File: config.mk
export PLATFORM = ihp-sg13g2
export DESIGN_NAME = itwd_mul10_flat
export DESIGN_NICKNAME = d
export VERILOG_FILES = /design/src/rtl/itwd_mul10_if.sv /design/src/rtl/itwd_mul10.sv /design/src/flat_wrapper.sv
export SDC_FILE = /design/constraint.sdc
export NUM_CORES = 1
export LEC_CHECK = 0
export ABC_AREA = 1
export BUFFER_PORTS_ARGS = -buffer_cell sg13g2_buf_1
export CORE_AREA = 30 30 493 496
export DETAILED_ROUTE_END_ITERATION = 8
export DIE_AREA = 0 0 523 526
export GPL_ROUTABILITY_DRIVEN = 0
export GPL_TIMING_DRIVEN = 1
export SYNTH_ARGS = -nofsm -noshare
export SYNTH_HDL_FRONTEND = slang
export SYNTH_SLANG_ARGS = --single-unit
File: constraint.sdc
create_clock -name clk -period 1.4 [get_ports clk]
set_input_delay 0.14 -clock clk [delete_from_list [all_inputs] [get_ports clk]]
set_output_delay 0.14 -clock clk [all_outputs]
set_load 0.02 [all_outputs]
File: src/rtl/itwd_mul10_if.sv
// Block-level bus for the inverse stage-10 trivial twiddle: butterfly lanes in,
// registered twiddled lanes out, plus framing and saturation status.
interface itwd_mul10_if #(
    parameter int WIDTH     = 12,
    parameter int NUM_LANES = 16,
    parameter int CLK_CNT   = 4
);
    logic                             frame_start;
    logic                             valid_in;
    logic                             sat_clr;
    logic [NUM_LANES-1:0][WIDTH-1:0]  i_sum_re;
    logic [NUM_LANES-1:0][WIDTH-1:0]  i_sum_im;
    logic [NUM_LANES-1:0][WIDTH-1:0]  i_diff_re;
    logic [NUM_LANES-1:0][WIDTH-1:0]  i_diff_im;
    logic [NUM_LANES-1:0][WIDTH-1:0]  o_sum_re;
    logic [NUM_LANES-1:0][WIDTH-1:0]  o_sum_im;
    logic [NUM_LANES-1:0][WIDTH-1:0]  o_diff_re;
    logic [NUM_LANES-1:0][WIDTH-1:0]  o_diff_im;
    logic                             valid_out;
    logic [CLK_CNT-1:0]               blk_cnt;
    logic                             sat_flag;

    modport master (
        output frame_start, valid_in, sat_clr,
        output i_sum_re, i_sum_im, i_diff_re, i_diff_im,
        input  o_sum_re, o_sum_im, o_diff_re, o_diff_im,
        input  valid_out, blk_cnt, sat_flag
    );

    modport slave (
        input  frame_start, valid_in, sat_clr,
        input  i_sum_re, i_sum_im, i_diff_re, i_diff_im,
        output o_sum_re, o_sum_im, o_diff_re, o_diff_im,
        output valid_out, blk_cnt, sat_flag
    );
endinterface

File: src/rtl/itwd_mul10.sv
// Inverse stage-10 trivial twiddle: odd blocks rotate diff lanes by +j with
// saturating negation; even blocks and all sum lanes pass through, 1-cycle latency.
module itwd_mul10_lane #(
    parameter int WIDTH = 12
) (
    input  logic             odd,
    input  logic [WIDTH-1:0] diff_re,
    input  logic [WIDTH-1:0] diff_im,
    output logic [WIDTH-1:0] tw_re,
    output logic [WIDTH-1:0] tw_im,
    output logic             sat
);
    logic signed [WIDTH:0] neg_im;

    always_comb begin
        neg_im = -$signed({diff_im[WIDTH-1], diff_im});
        tw_re  = diff_re;
        tw_im  = diff_im;
        sat    = 1'b0;
        if (odd) begin
            tw_im = diff_re;
            // only the most negative input overflows when negated
            if (neg_im[WIDTH] != neg_im[WIDTH-1]) begin
                tw_re = {1'b0, {(WIDTH-1){1'b1}}};
                sat   = 1'b1;
            end else begin
                tw_re = neg_im[WIDTH-1:0];
            end
        end
    end
endmodule

module itwd_mul10 #(
    parameter int WIDTH     = 12,
    parameter int NUM_LANES = 16,
    parameter int CLK_CNT   = 4
) (
    input logic          clk,
    input logic          rst,
    itwd_mul10_if.slave  bus
);
    typedef struct packed {
        logic [NUM_LANES-1:0][WIDTH-1:0] sum_re;
        logic [NUM_LANES-1:0][WIDTH-1:0] sum_im;
        logic [NUM_LANES-1:0][WIDTH-1:0] diff_re;
        logic [NUM_LANES-1:0][WIDTH-1:0] diff_im;
    } blk_t;

    blk_t                            blk_d, blk_q;
    logic                            valid_d, valid_q;
    logic [CLK_CNT-1:0]              blk_cnt_d, blk_cnt_q;
    logic                            sat_flag_d, sat_flag_q;
    logic [CLK_CNT-1:0]              eff_cnt;
    logic                            odd;
    logic [NUM_LANES-1:0][WIDTH-1:0] tw_re, tw_im;
    logic [NUM_LANES-1:0]            lane_sat;

    // a frame_start beat is itself block 0 of the new frame
    assign eff_cnt = (bus.frame_start && bus.valid_in) ? '0 : blk_cnt_q;
    assign odd     = eff_cnt[0];

    for (genvar g = 0; g < NUM_LANES; g++) begin : g_lane
        itwd_mul10_lane #(.WIDTH(WIDTH)) u_lane (
            .odd     (odd),
            .diff_re (bus.i_diff_re[g]),
            .diff_im (bus.i_diff_im[g]),
            .tw_re   (tw_re[g]),
            .tw_im   (tw_im[g]),
            .sat     (lane_sat[g])
        );
    end

    always_comb begin
        blk_d      = blk_q;
        valid_d    = bus.valid_in;
        blk_cnt_d  = blk_cnt_q;
        sat_flag_d = sat_flag_q;
        if (bus.valid_in) begin
            blk_d.sum_re  = bus.i_sum_re;
            blk_d.sum_im  = bus.i_sum_im;
            blk_d.diff_re = tw_re;
            blk_d.diff_im = tw_im;
            blk_cnt_d     = eff_cnt + CLK_CNT'(1);
        end else if (bus.frame_start) begin
            blk_cnt_d = '0;
        end
        // a new saturation event outranks a simultaneous clear
        if (bus.valid_in && (|lane_sat)) begin
            sat_flag_d = 1'b1;
        end else if (bus.sat_clr) begin
            sat_flag_d = 1'b0;
        end
    end

    always_ff @(posedge clk) begin
        if (rst) begin
            blk_q      <= '0;
            valid_q    <= 1'b0;
            blk_cnt_q  <= '0;
            sat_flag_q <= 1'b0;
        end else begin
            blk_q      <= blk_d;
            valid_q    <= valid_d;
            blk_cnt_q  <= blk_cnt_d;
            sat_flag_q <= sat_flag_d;
        end
    end

    assign bus.o_sum_re  = blk_q.sum_re;
    assign bus.o_sum_im  = blk_q.sum_im;
    assign bus.o_diff_re = blk_q.diff_re;
    assign bus.o_diff_im = blk_q.diff_im;
    assign bus.valid_out = valid_q;
    assign bus.blk_cnt   = blk_cnt_q;
    assign bus.sat_flag  = sat_flag_q;
endmodule
File: src/flat_wrapper.sv
// flat-port wrapper written by rule: the top's interface ports become plain ports
module itwd_mul10_flat 
#(
    parameter int WIDTH     = 12,
    parameter int NUM_LANES = 16,
    parameter int CLK_CNT   = 4
)
  (clk, rst, bus_frame_start, bus_valid_in, bus_sat_clr, bus_i_sum_re, bus_i_sum_im, bus_i_diff_re, bus_i_diff_im, bus_o_sum_re, bus_o_sum_im, bus_o_diff_re, bus_o_diff_im, bus_valid_out, bus_blk_cnt, bus_sat_flag);
  itwd_mul10_if #(.WIDTH(WIDTH), .NUM_LANES(NUM_LANES), .CLK_CNT(CLK_CNT)) bus_i ();
  input logic clk;
  input logic rst;
  input wire logic [$bits(bus_i.frame_start)-1:0] bus_frame_start;
  input wire logic [$bits(bus_i.valid_in)-1:0] bus_valid_in;
  input wire logic [$bits(bus_i.sat_clr)-1:0] bus_sat_clr;
  input wire logic [$bits(bus_i.i_sum_re)-1:0] bus_i_sum_re;
  input wire logic [$bits(bus_i.i_sum_im)-1:0] bus_i_sum_im;
  input wire logic [$bits(bus_i.i_diff_re)-1:0] bus_i_diff_re;
  input wire logic [$bits(bus_i.i_diff_im)-1:0] bus_i_diff_im;
  output wire logic [$bits(bus_i.o_sum_re)-1:0] bus_o_sum_re;
  output wire logic [$bits(bus_i.o_sum_im)-1:0] bus_o_sum_im;
  output wire logic [$bits(bus_i.o_diff_re)-1:0] bus_o_diff_re;
  output wire logic [$bits(bus_i.o_diff_im)-1:0] bus_o_diff_im;
  output wire logic [$bits(bus_i.valid_out)-1:0] bus_valid_out;
  output wire logic [$bits(bus_i.blk_cnt)-1:0] bus_blk_cnt;
  output wire logic [$bits(bus_i.sat_flag)-1:0] bus_sat_flag;
  assign bus_i.frame_start = bus_frame_start;
  assign bus_i.valid_in = bus_valid_in;
  assign bus_i.sat_clr = bus_sat_clr;
  assign bus_i.i_sum_re = bus_i_sum_re;
  assign bus_i.i_sum_im = bus_i_sum_im;
  assign bus_i.i_diff_re = bus_i_diff_re;
  assign bus_i.i_diff_im = bus_i_diff_im;
  assign bus_o_sum_re = bus_i.o_sum_re;
  assign bus_o_sum_im = bus_i.o_sum_im;
  assign bus_o_diff_re = bus_i.o_diff_re;
  assign bus_o_diff_im = bus_i.o_diff_im;
  assign bus_valid_out = bus_i.valid_out;
  assign bus_blk_cnt = bus_i.blk_cnt;
  assign bus_sat_flag = bus_i.sat_flag;
  itwd_mul10 #(.WIDTH(WIDTH), .NUM_LANES(NUM_LANES), .CLK_CNT(CLK_CNT)) u_core (.clk(clk), .rst(rst), .bus(bus_i));
endmodule
File: ihp-sg13g2_excerpts/config.mk
# Some lines of ihp-sg13g2/config.mk
# A value set with ?= is a default, which the design's own settings replace.
export DONT_USE_CELLS += \
sg13g2_lgcp_1 \
sg13g2_sighold \
sg13g2_slgcp_1 \
sg13g2_dfrbp_2
export CORE_MARGIN ?= 17.5
export PLACE_DENSITY ?= 0.65
export MIN_ROUTING_LAYER    ?= Metal2
export MAX_ROUTING_LAYER    ?= Metal5
File: ihp-sg13g2_excerpts/tech.lef
# Some lines of ihp-sg13g2/lef/sg13g2_tech.lef
LAYER Metal2
  TYPE ROUTING ;
  DIRECTION VERTICAL ;
  PITCH 0.48 ;
  WIDTH 0.20 ;
END Metal2
LAYER Metal3
  TYPE ROUTING ;
  DIRECTION HORIZONTAL ;
  PITCH 0.42 ;
  WIDTH 0.20 ;
END Metal3
LAYER Metal4
  TYPE ROUTING ;
  DIRECTION VERTICAL ;
  PITCH 0.48 ;
  WIDTH 0.20 ;
END Metal4
LAYER Metal5
  TYPE ROUTING ;
  DIRECTION HORIZONTAL ;
  PITCH 0.42 ;
  WIDTH 0.20 ;
END Metal5
# Some lines of ihp-sg13g2/lef/sg13g2_stdcell.lef
SITE CoreSite
  CLASS CORE ;
  SIZE 0.48 BY 3.78 ;
END CoreSite
File: ihp-sg13g2_excerpts/setRC.tcl
# Some lines of ihp-sg13g2/setRC.tcl
# kohm/um and pF/um, for estimates until the routed wires are extracted.
set_layer_rc -layer Metal2 -resistance 2.53519E-03 -capacitance 1.69121E-04
set_layer_rc -layer Metal3 -resistance 1.54329E-03 -capacitance 1.82832E-04
set_layer_rc -layer Metal4 -resistance 6.31424E-04 -capacitance 1.66454E-04
set_layer_rc -layer Metal5 -resistance 6.84051E-04 -capacitance 8.57431E-05
set_wire_rc -signal -resistance 2.07259E-03 -capacitance 1.73072E-04
set_wire_rc -clock -resistance 2.48603E-03 -capacitance 1.44812E-04
File: ihp-sg13g2_excerpts/cells.lib
/* Excerpt of the cell library that the flow read, with its values unchanged. Cells: for some kinds
   of gate, the type with the most total area after synthesis. Some cells of the worst setup path
   after layout are included. Some of that path's arcs have their delay table, in full. Further
   tables are examples, with their first few index points only. Other cells, attributes and tables
   are omitted. */
/* ihp-sg13g2/lib/sg13g2_stdcell_typ_1p20V_25C.lib */
library (sg13g2_stdcell_typ_1p20V_25C) {
  delay_model : table_lookup;
  capacitive_load_unit (1,pf);
  leakage_power_unit : "1pW";
  time_unit : "1ns";
  voltage_unit : "1V";
  nom_temperature : 25;
  nom_voltage : 1.2;
  operating_conditions (sg13g2_stdcell_typ_1p20V_25C) {
    process : 1;
    temperature : 25;
    voltage : 1.2;
  }
  lu_table_template (TIMING_DELAY_7x7ds1) {
    variable_1 : input_net_transition;
    variable_2 : total_output_net_capacitance;
  }
  power_lut_template (passive_POWER_7x1ds1) {
    variable_1 : input_transition_time;
  }
  cell (sg13g2_a21oi_1) {
    area : 9.072;
    cell_leakage_power : 114.477;
    pin (Y) {
      direction : "output";
      function : "!((A1*A2)+B1)";
    }
    pin (A1) {
      direction : "input";
      capacitance : 0.00301392;
      rise_capacitance : 0.00298592;
      fall_capacitance : 0.00304192;
    }
    pin (A2) {
      direction : "input";
      capacitance : 0.00304949;
      rise_capacitance : 0.00309582;
      fall_capacitance : 0.00300316;
    }
    pin (B1) {
      direction : "input";
      capacitance : 0.00287829;
      rise_capacitance : 0.0029488;
      fall_capacitance : 0.00280779;
    }
  }
  cell (sg13g2_buf_1) {
    area : 7.2576;
    pin (X) {
      direction : "output";
      function : "A";
      timing () {
        related_pin : "A";
        timing_sense : positive_unate;
        timing_type : combinational;
        cell_fall (TIMING_DELAY_7x7ds1) {
          index_1 ("0.0186, 0.0966, 0.174, 0.3294, 0.6408, 1.263, 2.5074");
          index_2 ("0.001, 0.0234, 0.039, 0.0648, 0.108, 0.18, 0.3");
          values ( \
            "0.0526983, 0.107891, 0.142774, 0.200168, 0.296146, 0.455843, 0.722237", \
            "0.0854813, 0.142136, 0.177085, 0.234525, 0.330515, 0.491617, 0.756459", \
            "0.105421, 0.163464, 0.198522, 0.256115, 0.352066, 0.511884, 0.778005", \
            "0.132725, 0.194589, 0.229552, 0.287209, 0.383192, 0.54323, 0.809102", \
            "0.16867, 0.237272, 0.27227, 0.32979, 0.425438, 0.585066, 0.851331", \
            "0.212305, 0.292907, 0.329177, 0.387075, 0.482603, 0.641712, 0.908017", \
            "0.262584, 0.362418, 0.402889, 0.463657, 0.559591, 0.719389, 0.985341" \
          );
        }
      }
    }
    pin (A) {
      direction : "input";
      capacitance : 0.00226339;
      rise_capacitance : 0.00229273;
      fall_capacitance : 0.00223405;
    }
  }
  cell (sg13g2_dfrbpq_1) {
    area : 48.9888;
    cell_leakage_power : 510.516;
    pin (Q) {
      direction : "output";
      function : "IQ";
    }
    pin (CLK) {
      direction : "input";
      capacitance : 0.00276968;
      rise_capacitance : 0.00296935;
      fall_capacitance : 0.00253673;
      internal_power () {
        rise_power (passive_POWER_7x1ds1) {
          index_1 ("0.0186, 0.0966");
          values ( \
            "0.0110468, 0.0106605" \
          );
        }
      }
    }
    pin (D) {
      direction : "input";
      capacitance : 0.00141962;
      rise_capacitance : 0.00140953;
      fall_capacitance : 0.00142972;
    }
    pin (RESET_B) {
      direction : "input";
      capacitance : 0.00508666;
      rise_capacitance : 0.00509659;
      fall_capacitance : 0.00507838;
    }
    ff (IQ,IQN) {
      clear : "RESET_B'";
      clocked_on : "CLK";
      next_state : "D";
    }
  }
  cell (sg13g2_inv_2) {
    area : 7.2576;
    pin (Y) {
      direction : "output";
      function : "!(A)";
      timing () {
        related_pin : "A";
        timing_sense : negative_unate;
        timing_type : combinational;
        cell_rise (TIMING_DELAY_7x7ds1) {
          index_1 ("0.0186, 0.0966, 0.174, 0.3294, 0.6408, 1.263, 2.5074");
          index_2 ("0.001, 0.0468, 0.078, 0.1296, 0.216, 0.36, 0.6");
          values ( \
            "0.0178818, 0.0843021, 0.127549, 0.198992, 0.318416, 0.517816, 0.849262", \
            "0.0336635, 0.126716, 0.171697, 0.243441, 0.362913, 0.562381, 0.893961", \
            "0.0413265, 0.160105, 0.210484, 0.285225, 0.40538, 0.604393, 0.936297", \
            "0.0504743, 0.212087, 0.275556, 0.362528, 0.490817, 0.692684, 1.02415", \
            "0.0607632, 0.287058, 0.372857, 0.486796, 0.641531, 0.862875, 1.20346", \
            "0.0707555, 0.383972, 0.507, 0.661913, 0.86813, 1.14253, 1.5285", \
            "0.0768273, 0.504002, 0.678295, 0.903117, 1.18919, 1.56176, 2.05379" \
          );
        }
      }
    }
    pin (A) {
      direction : "input";
      capacitance : 0.00567488;
      rise_capacitance : 0.0057764;
      fall_capacitance : 0.00557335;
    }
  }
  cell (sg13g2_nand2_1) {
    area : 7.2576;
    cell_leakage_power : 81.2456;
    pin (Y) {
      direction : "output";
      function : "!(A*B)";
    }
    pin (A) {
      direction : "input";
      capacitance : 0.00288593;
      rise_capacitance : 0.00292764;
      fall_capacitance : 0.00284422;
    }
    pin (B) {
      direction : "input";
      capacitance : 0.00297812;
      rise_capacitance : 0.00309603;
      fall_capacitance : 0.0028602;
    }
  }
  cell (sg13g2_o21ai_1) {
    area : 9.072;
    cell_leakage_power : 126.64;
    pin (Y) {
      direction : "output";
      function : "!((A1+A2)*B1)";
    }
    pin (A1) {
      direction : "input";
      capacitance : 0.00337155;
      rise_capacitance : 0.00346418;
      fall_capacitance : 0.00327892;
    }
    pin (A2) {
      direction : "input";
      capacitance : 0.0033406;
      rise_capacitance : 0.00352754;
      fall_capacitance : 0.00315366;
    }
    pin (B1) {
      direction : "input";
      capacitance : 0.00320963;
      rise_capacitance : 0.00329962;
      fall_capacitance : 0.00311964;
    }
  }
}
Word-level counts from Yosys, hierarchy flattened:

Cells that the tools add are included.

* mux-type cells: 85
* equal/unequal tests: 16
* reduce and logical (&&, ||, !) cells: 5
* add/sub/neg operators: 17

Operators by type and width (number)
* 12-bit 2-to-1 mux: 48
* 12-bit negation with 13-bit output: 16
* 1-bit 2-to-1 mux: 34
* 1-bit inequality test: 16
* 16-bit OR reduction: 1
* 4-bit 2-to-1 mux: 3
* 4-bit by 1-bit adder with 4-bit output (second input constant): 1
* 2-bit nonzero test: 2
* 1-bit logical AND: 2

* register bits after elaboration: 774
* output and inout port bits: 774
* input port bits: 773
* word-level logic and storage cells: 190

Logic depth before layout (Yosys ltp):

* depth in word-level cells: 7
* gate-level depth with buffers: 14
* depth with buffers taken out: 13

Cells and area by module:

Synthesis repeated with hierarchy kept, for this count alone.

* cells, all modules: 4952
* area, all modules: 79368.5 um^2

Modules (own cells, without submodules)
* itwd_mul10: area each 66044.2 um^2, times used 1, seq. area each 37917.3 um^2, cells each 3384
* itwd_mul10_lane: area each 832.8 um^2, times used 16, seq. area each 0.0 um^2, cells each 98

Least setup slack after synthesis:

OpenSTA, ideal clock, no wires.

* path type: input port to flip-flop
* start: in bus_i_diff_im[73]
* end: reg u_core.blk_q, in the netlist u_core.bus.o_diff_re[75]
* arrival: 1.127 ns
* slack: 0.148 ns
* path buffers: 3
* data required time: 1.276 ns
* stages: 12
* setup time: 0.124 ns
* cells stage by stage: buf_8 -> nor3_2 -> nand3_1 -> buf_4 -> nor3_2 -> nand4_1 -> nand2_2 -> buf_8 -> inv_8 -> a21oi_2 -> o21ai_1 -> a21oi_2

* longest elaborated chain between the ends: 4

Ends and longest elaborated chain
* from (decl): line flat_wrapper.sv:18 `input wire logic [$bits(bus_i.i_diff_im)-1:0] bus_i_diff_im;`
* 12-bit negation with 13-bit output *: line itwd_mul10.sv:16 `neg_im = -$signed({diff_im[WIDTH-1], diff_im});`
* 1-bit inequality test: line itwd_mul10.sv:23 `if (neg_im[WIDTH] != neg_im[WIDTH-1]) begin`
* 12-bit 2-to-1 mux *: line itwd_mul10.sv:23
* 12-bit 2-to-1 mux *: line itwd_mul10.sv:20 `if (odd) begin`
* to (signal assigned): line itwd_mul10.sv:102 `blk_q <= blk_d;`
* to (decl): line itwd_mul10.sv:49 `blk_t blk_d, blk_q;`

Mark *: on every way between the ends. The rest lies on a longest branch, timed or not.
A chain may end at the register's enable or synchronous reset.

Worst setup path after layout:

* start: in bus_i_diff_im[112]
* end: reg u_core.blk_q, in the netlist u_core.bus.o_diff_re[118]

Same word-level chain as after synthesis.

The excerpt's cells in the synthesized netlist:

Instances and area
* dfrbpq_1: number 774, area of all instances 37917.3 um^2
* a21oi_1: number 889, area of all instances 8065.0 um^2
* o21ai_1: number 826, area of all instances 7493.5 um^2
* nand2_1: number 532, area of all instances 3861.0 um^2
* buf_1: number 301, area of all instances 2184.5 um^2
* inv_2: number 9, area of all instances 65.3 um^2
* other types (24): number 1277, area of all instances 10848.9 um^2
* total: number 4608, area of all instances 70435.6 um^2

Slew, load and delay along the final worst setup path:

Loads are pin plus wire capacitance. Wire resistance can move a delay away from a plain table lookup.

* path type: input port to flip-flop
* arrival at the input port: 0.1400 ns

Arc by arc
* dlygate4sd3_1: pins A->X, transitions fall->fall, input wire delay 0.0000 ns, slew at the input 0.0001 ns, load 0.0059 pF, cell delay 0.3659 ns
* buf_1: pins A->X, transitions fall->fall, input wire delay 0.0001 ns, slew at the input 0.0449 ns, load 0.0084 pF, cell delay 0.0821 ns
* inv_2: pins A->Y, transitions fall->rise, input wire delay 0.0001 ns, slew at the input 0.0355 ns, load 0.0212 pF, cell delay 0.0530 ns
* nand2_2: pins A->Y, transitions rise->fall, input wire delay 0.0002 ns, slew at the input 0.0514 ns, load 0.0135 pF, cell delay 0.0664 ns
* nor3_2: pins A->Y, transitions fall->rise, input wire delay 0.0001 ns, slew at the input 0.0557 ns, load 0.0244 pF, cell delay 0.1868 ns
* nand2_2: pins B->Y, transitions rise->fall, input wire delay 0.0004 ns, slew at the input 0.1844 ns, load 0.0109 pF, cell delay 0.1007 ns
* nor2_2: pins A->Y, transitions fall->rise, input wire delay 0.0001 ns, slew at the input 0.0605 ns, load 0.0153 pF, cell delay 0.0968 ns
* nand2_2: pins A->Y, transitions rise->fall, input wire delay 0.0003 ns, slew at the input 0.0833 ns, load 0.0075 pF, cell delay 0.0617 ns
* nor2_1: pins B->Y, transitions fall->rise, input wire delay 0.0001 ns, slew at the input 0.0447 ns, load 0.0035 pF, cell delay 0.0582 ns
* inv_1: pins A->Y, transitions rise->fall, input wire delay 0.0000 ns, slew at the input 0.0509 ns, load 0.0081 pF, cell delay 0.0479 ns
* nor2_1: pins B->Y, transitions fall->rise, input wire delay 0.0001 ns, slew at the input 0.0359 ns, load 0.0034 pF, cell delay 0.0552 ns
* dlygate4sd3_1: pins A->X, transitions rise->rise, input wire delay 0.0000 ns, slew at the input 0.0511 ns, load 0.0055 pF, cell delay 0.3775 ns
* o21ai_1: pins A1->Y, transitions rise->fall, input wire delay 0.0001 ns, slew at the input 0.0431 ns, load 0.0039 pF, cell delay 0.0674 ns

* arrival: 1.7611 ns
* data required time: 1.6509 ns
* slack: -0.1102 ns

==> qor.txt <==
worst slack at placement = -452 ps
first-pass iteration count of the detailed router = 5
CTS tree = built
per-instance average area after synthesis = 15.3 µm²
register-to-register setup slack = 20 ps
biggest area contributors in the synthesized netlist = sg13g2_dfrbpq_1 (54%), sg13g2_a21oi_1 (11%), sg13g2_o21ai_1 (11%), sg13g2_nand2_1 (5.5%), sg13g2_inv_1 (5.0%)
Final period util = 108%
violations in the final reports = fanout limit, setup timing
final setup vio count = 25
wire length of the first global-routing pass = 440000 µm
count of state elements after synthesis = 774
Synthesis Warnings = 1
post-route cell area = 0.110 mm²
Final Non-Filler Cells = 8252
critical path peak fanout = 4
r2r worst-path depth = 10
number of slew-limit violations in the final report = 0
main combinational cell family by area after synthesis = compound AO/OA/AOI/OAI gates
die outline width = 523 µm
buffer depth of the longest clock path = 3
Worst Hold End = u_core.bus.o_diff_im[171]$_SDFFE_PP0P_
total number of vias = 49254
start-to-end type of the worst setup path = input port to register
Vert. Die Dim = 526 µm
Worst slew margin = 87.9%
setup ws final = -110 ps
starting density of the core = 32.7%
ratio of routed vias to standard cells = 5.97
I/O Buffers = 1546
post-synth top area share = 53.8%
element type at the critical path start = input port
number of CTS-inserted buffers = 114
clk sinks = 774
ranking of synthesized cells by instance count = sg13g2_a21oi_1 (889), sg13g2_o21ai_1 (826), sg13g2_dfrbpq_1 (774), sg13g2_inv_1 (643), sg13g2_nand2_1 (532)
fraction of the mapped netlist area in compound gates = 23.8%
maximum VDD drop = 21.0 mV
post-route minimum period = 1510 ps
Fin Clk Skew = 22.2 ps
overall die area = 0.275 mm²
Power Density = 558 mW/mm²
CTS HTree Levels = 4
kind of end point of the critical path = register
Routed wire per std cell = 41.1 µm
Hold Slack = 130 ps
Simple-Gate Fraction of Synth Area = 10.5%
post-synthesis cell type with the largest combined area = sg13g2_dfrbpq_1
highest clock rate = 662 MHz
max-cap check violation count = 0
clock transition time at the flip-flop clock pins of the worst setup and hold paths = 30 ps
post-placement cell area = 0.0917 mm²
Top-Level Pins = 1547
remaining antenna violation count = 0
max-fanout violation count = 1
leakage power of the design = 7450 nW
share of layout cells above drive strength 1 = 6.45%
relative area change from synthesis to final layout = 56.8%
sequential element share of the synthesized area = 53.8%
post-placement cell count = 7348
CTS Root Buffer Type = sg13g2_buf_16
sum of net half-perimeters after detailed placement = 269000 µm
Hold Violations, Final = 0
detailed-route DRC error count = 0
placement row count = 123
DRC violation total after the first TritonRoute iteration = 5364
number of global-route vias before repair = 46759
placeable core area = 0.215 mm²
proportion of synthesized area in mux cells = 0%
arrival time of the worst setup path = 1760 ps
number of distinct library cells after synthesis = 30
post-synthesis cell count = 4608
most numerous cell in the Yosys netlist = sg13g2_a21oi_1
path class of the lowest-slack min-delay path = input port to register
total global routing track utilization = 14.8%
nets@finish = 9007
main flop type after synthesis = sg13g2_dfrbpq_1
largest net degree at the start of global routing = 17
Netlist Area Pre-Place = 0.0704 mm²
transition at the pin with the smallest max-transition slack = 304 ps
share of the synthesized netlist area taken by xor and xnor gates = 1.59%
outcome = finished with violations
r2r endpoint = u_core.bus.o_diff_im[123]$_SDFFE_PP0P_
residual overflow from global routing = 0
worst hold path startpoint = bus_i_diff_im[171]
Min-Delay Path Depth = 5
tap cell count = 0
clock insertion delay at the later pin of the skew report = 370 ps
total detailed-routing wirelength = 339000 µm
RSZ-0062 raised after global routing = true
number of antenna violations at the first check in global routing = 11
Reg2Reg Launch Point = u_core.bus.blk_cnt[0]$_SDFFE_PP0P_
final standard cell utilization of the core = 51.3%
worst path required time = 1650 ps
-- final cells by class --
cell class                      instances  area, µm²
Timing Repair Buffer                 3126      32000
Sequential cell                       774      37900
Fill cell                           11632     105000
Multi-Input combinational cell       2784      25400
Antenna cell                            3       16.3
Tie cell                              774       5620
Clock inverter                          2       10.9
Inverter                              660       3720
Clock buffer                          129       5850
-- metrics by stage --
stage / TNS (ps) / power, W
finish: -979 / 0.0617
detailed placement: -88740 / 0.0393
CTS: -281 / 0.0609
global placement: -92680 / 0.0392
global route: -537 / 0.0631
floorplan: 0 / 0.0355
-- cells by family after synthesis --
logic type	after synthesis
other	1
and+or+nand+nor	893
xor gates and xnor gates	77
DFF	774
AOI/OAI and AO/OA	1814
buffers and inverters	1049
-- how the worst max path moves through the flow --
stage                                                         to  depth (start not counted)                               start
final                     u_core.bus.o_diff_re[118]$_SDFFE_PP0P_                         13                  bus_i_diff_im[112]
after global routing      u_core.bus.o_diff_im[123]$_SDFFE_PP0P_                         10  u_core.bus.blk_cnt[0]$_SDFFE_PP0P_
after CTS                  u_core.bus.o_diff_im[94]$_SDFFE_PP0P_                         10  u_core.bus.blk_cnt[0]$_SDFFE_PP0P_
after detailed placement  u_core.bus.o_diff_im[122]$_SDFFE_PP0P_                         13                        bus_valid_in
after global placement     u_core.bus.o_diff_im[66]$_SDFFE_PP0P_                         14                        bus_valid_in
after floorplan            u_core.bus.o_diff_re[75]$_SDFFE_PP0P_                         12                   bus_i_diff_im[73]
-- sequential cells by signal, indices dropped and copies added (netlist names) --
| name | count |
|---|---|
| u_core.bus.o_diff_im | 192 |
| u_core.bus.o_diff_re | 192 |
| u_core.bus.o_sum_im | 192 |
| u_core.bus.o_sum_re | 192 |
| u_core.bus.blk_cnt | 4 |
| u_core.bus.sat_flag | 1 |
| u_core.bus.valid_out | 1 |
-- repair_timing --
action                                  in CTS  in global routing
hold buffers                               593                152
gates resized for setup                     53                 18
endpoints found under the setup margin     156                 41
setup buffers                               12                 16
endpoints found under the hold margin      612                188
pin swaps                                   17                 12
-- power by group --
part	total [W]	switching, W	internal, W
combinational	0.00869	0.00533	0.00336
sequential	0.0323	0.000658	0.0316
clock	0.0207	0.00732	0.0134
total	0.0617	0.0133	0.0483
-- metal layers --
metal | track usage (%) | wire length (µm) | vias to the layer above
Metal5 | 0.116 | 2410 | -
Metal4 | 2.06 | 31100 | 232
Metal3 | 25.5 | 159000 | 3444
Metal2 | 32.3 | 147000 | 23337
Metal1 | - | - | 22241
-- critical path, stage by stage --
cell and delay [ps]:
sg13g2_dlygate4sd3_1 370, sg13g2_buf_1 80, sg13g2_inv_2 50, sg13g2_nand2_2 70, sg13g2_nor3_2 190, sg13g2_nand2_2 100
sg13g2_nor2_2 100, sg13g2_nand2_2 60, sg13g2_nor2_1 60, sg13g2_inv_1 50, sg13g2_nor2_1 60, sg13g2_dlygate4sd3_1 380
sg13g2_o21ai_1 70
-- placed cells by master (no fill, tap or decap), drive strengths merged --
cell / n
xnor2: 65
o21ai: 826
nand3: 79
nor2: 106
a22oi: 33
inv: 662
nand4: 29
nor4: 4
a21oi: 913
nand2: 571
antennanp: 3
nor2b: 27
buf: 2510
a21o: 42
dfrbpq: 774
nand2b: 35
or2: 1
xor2: 12
dlygate4sd3: 745
nor3: 41
tiehi: 774
No activity file was read; power rests on OpenSTA's default activity.
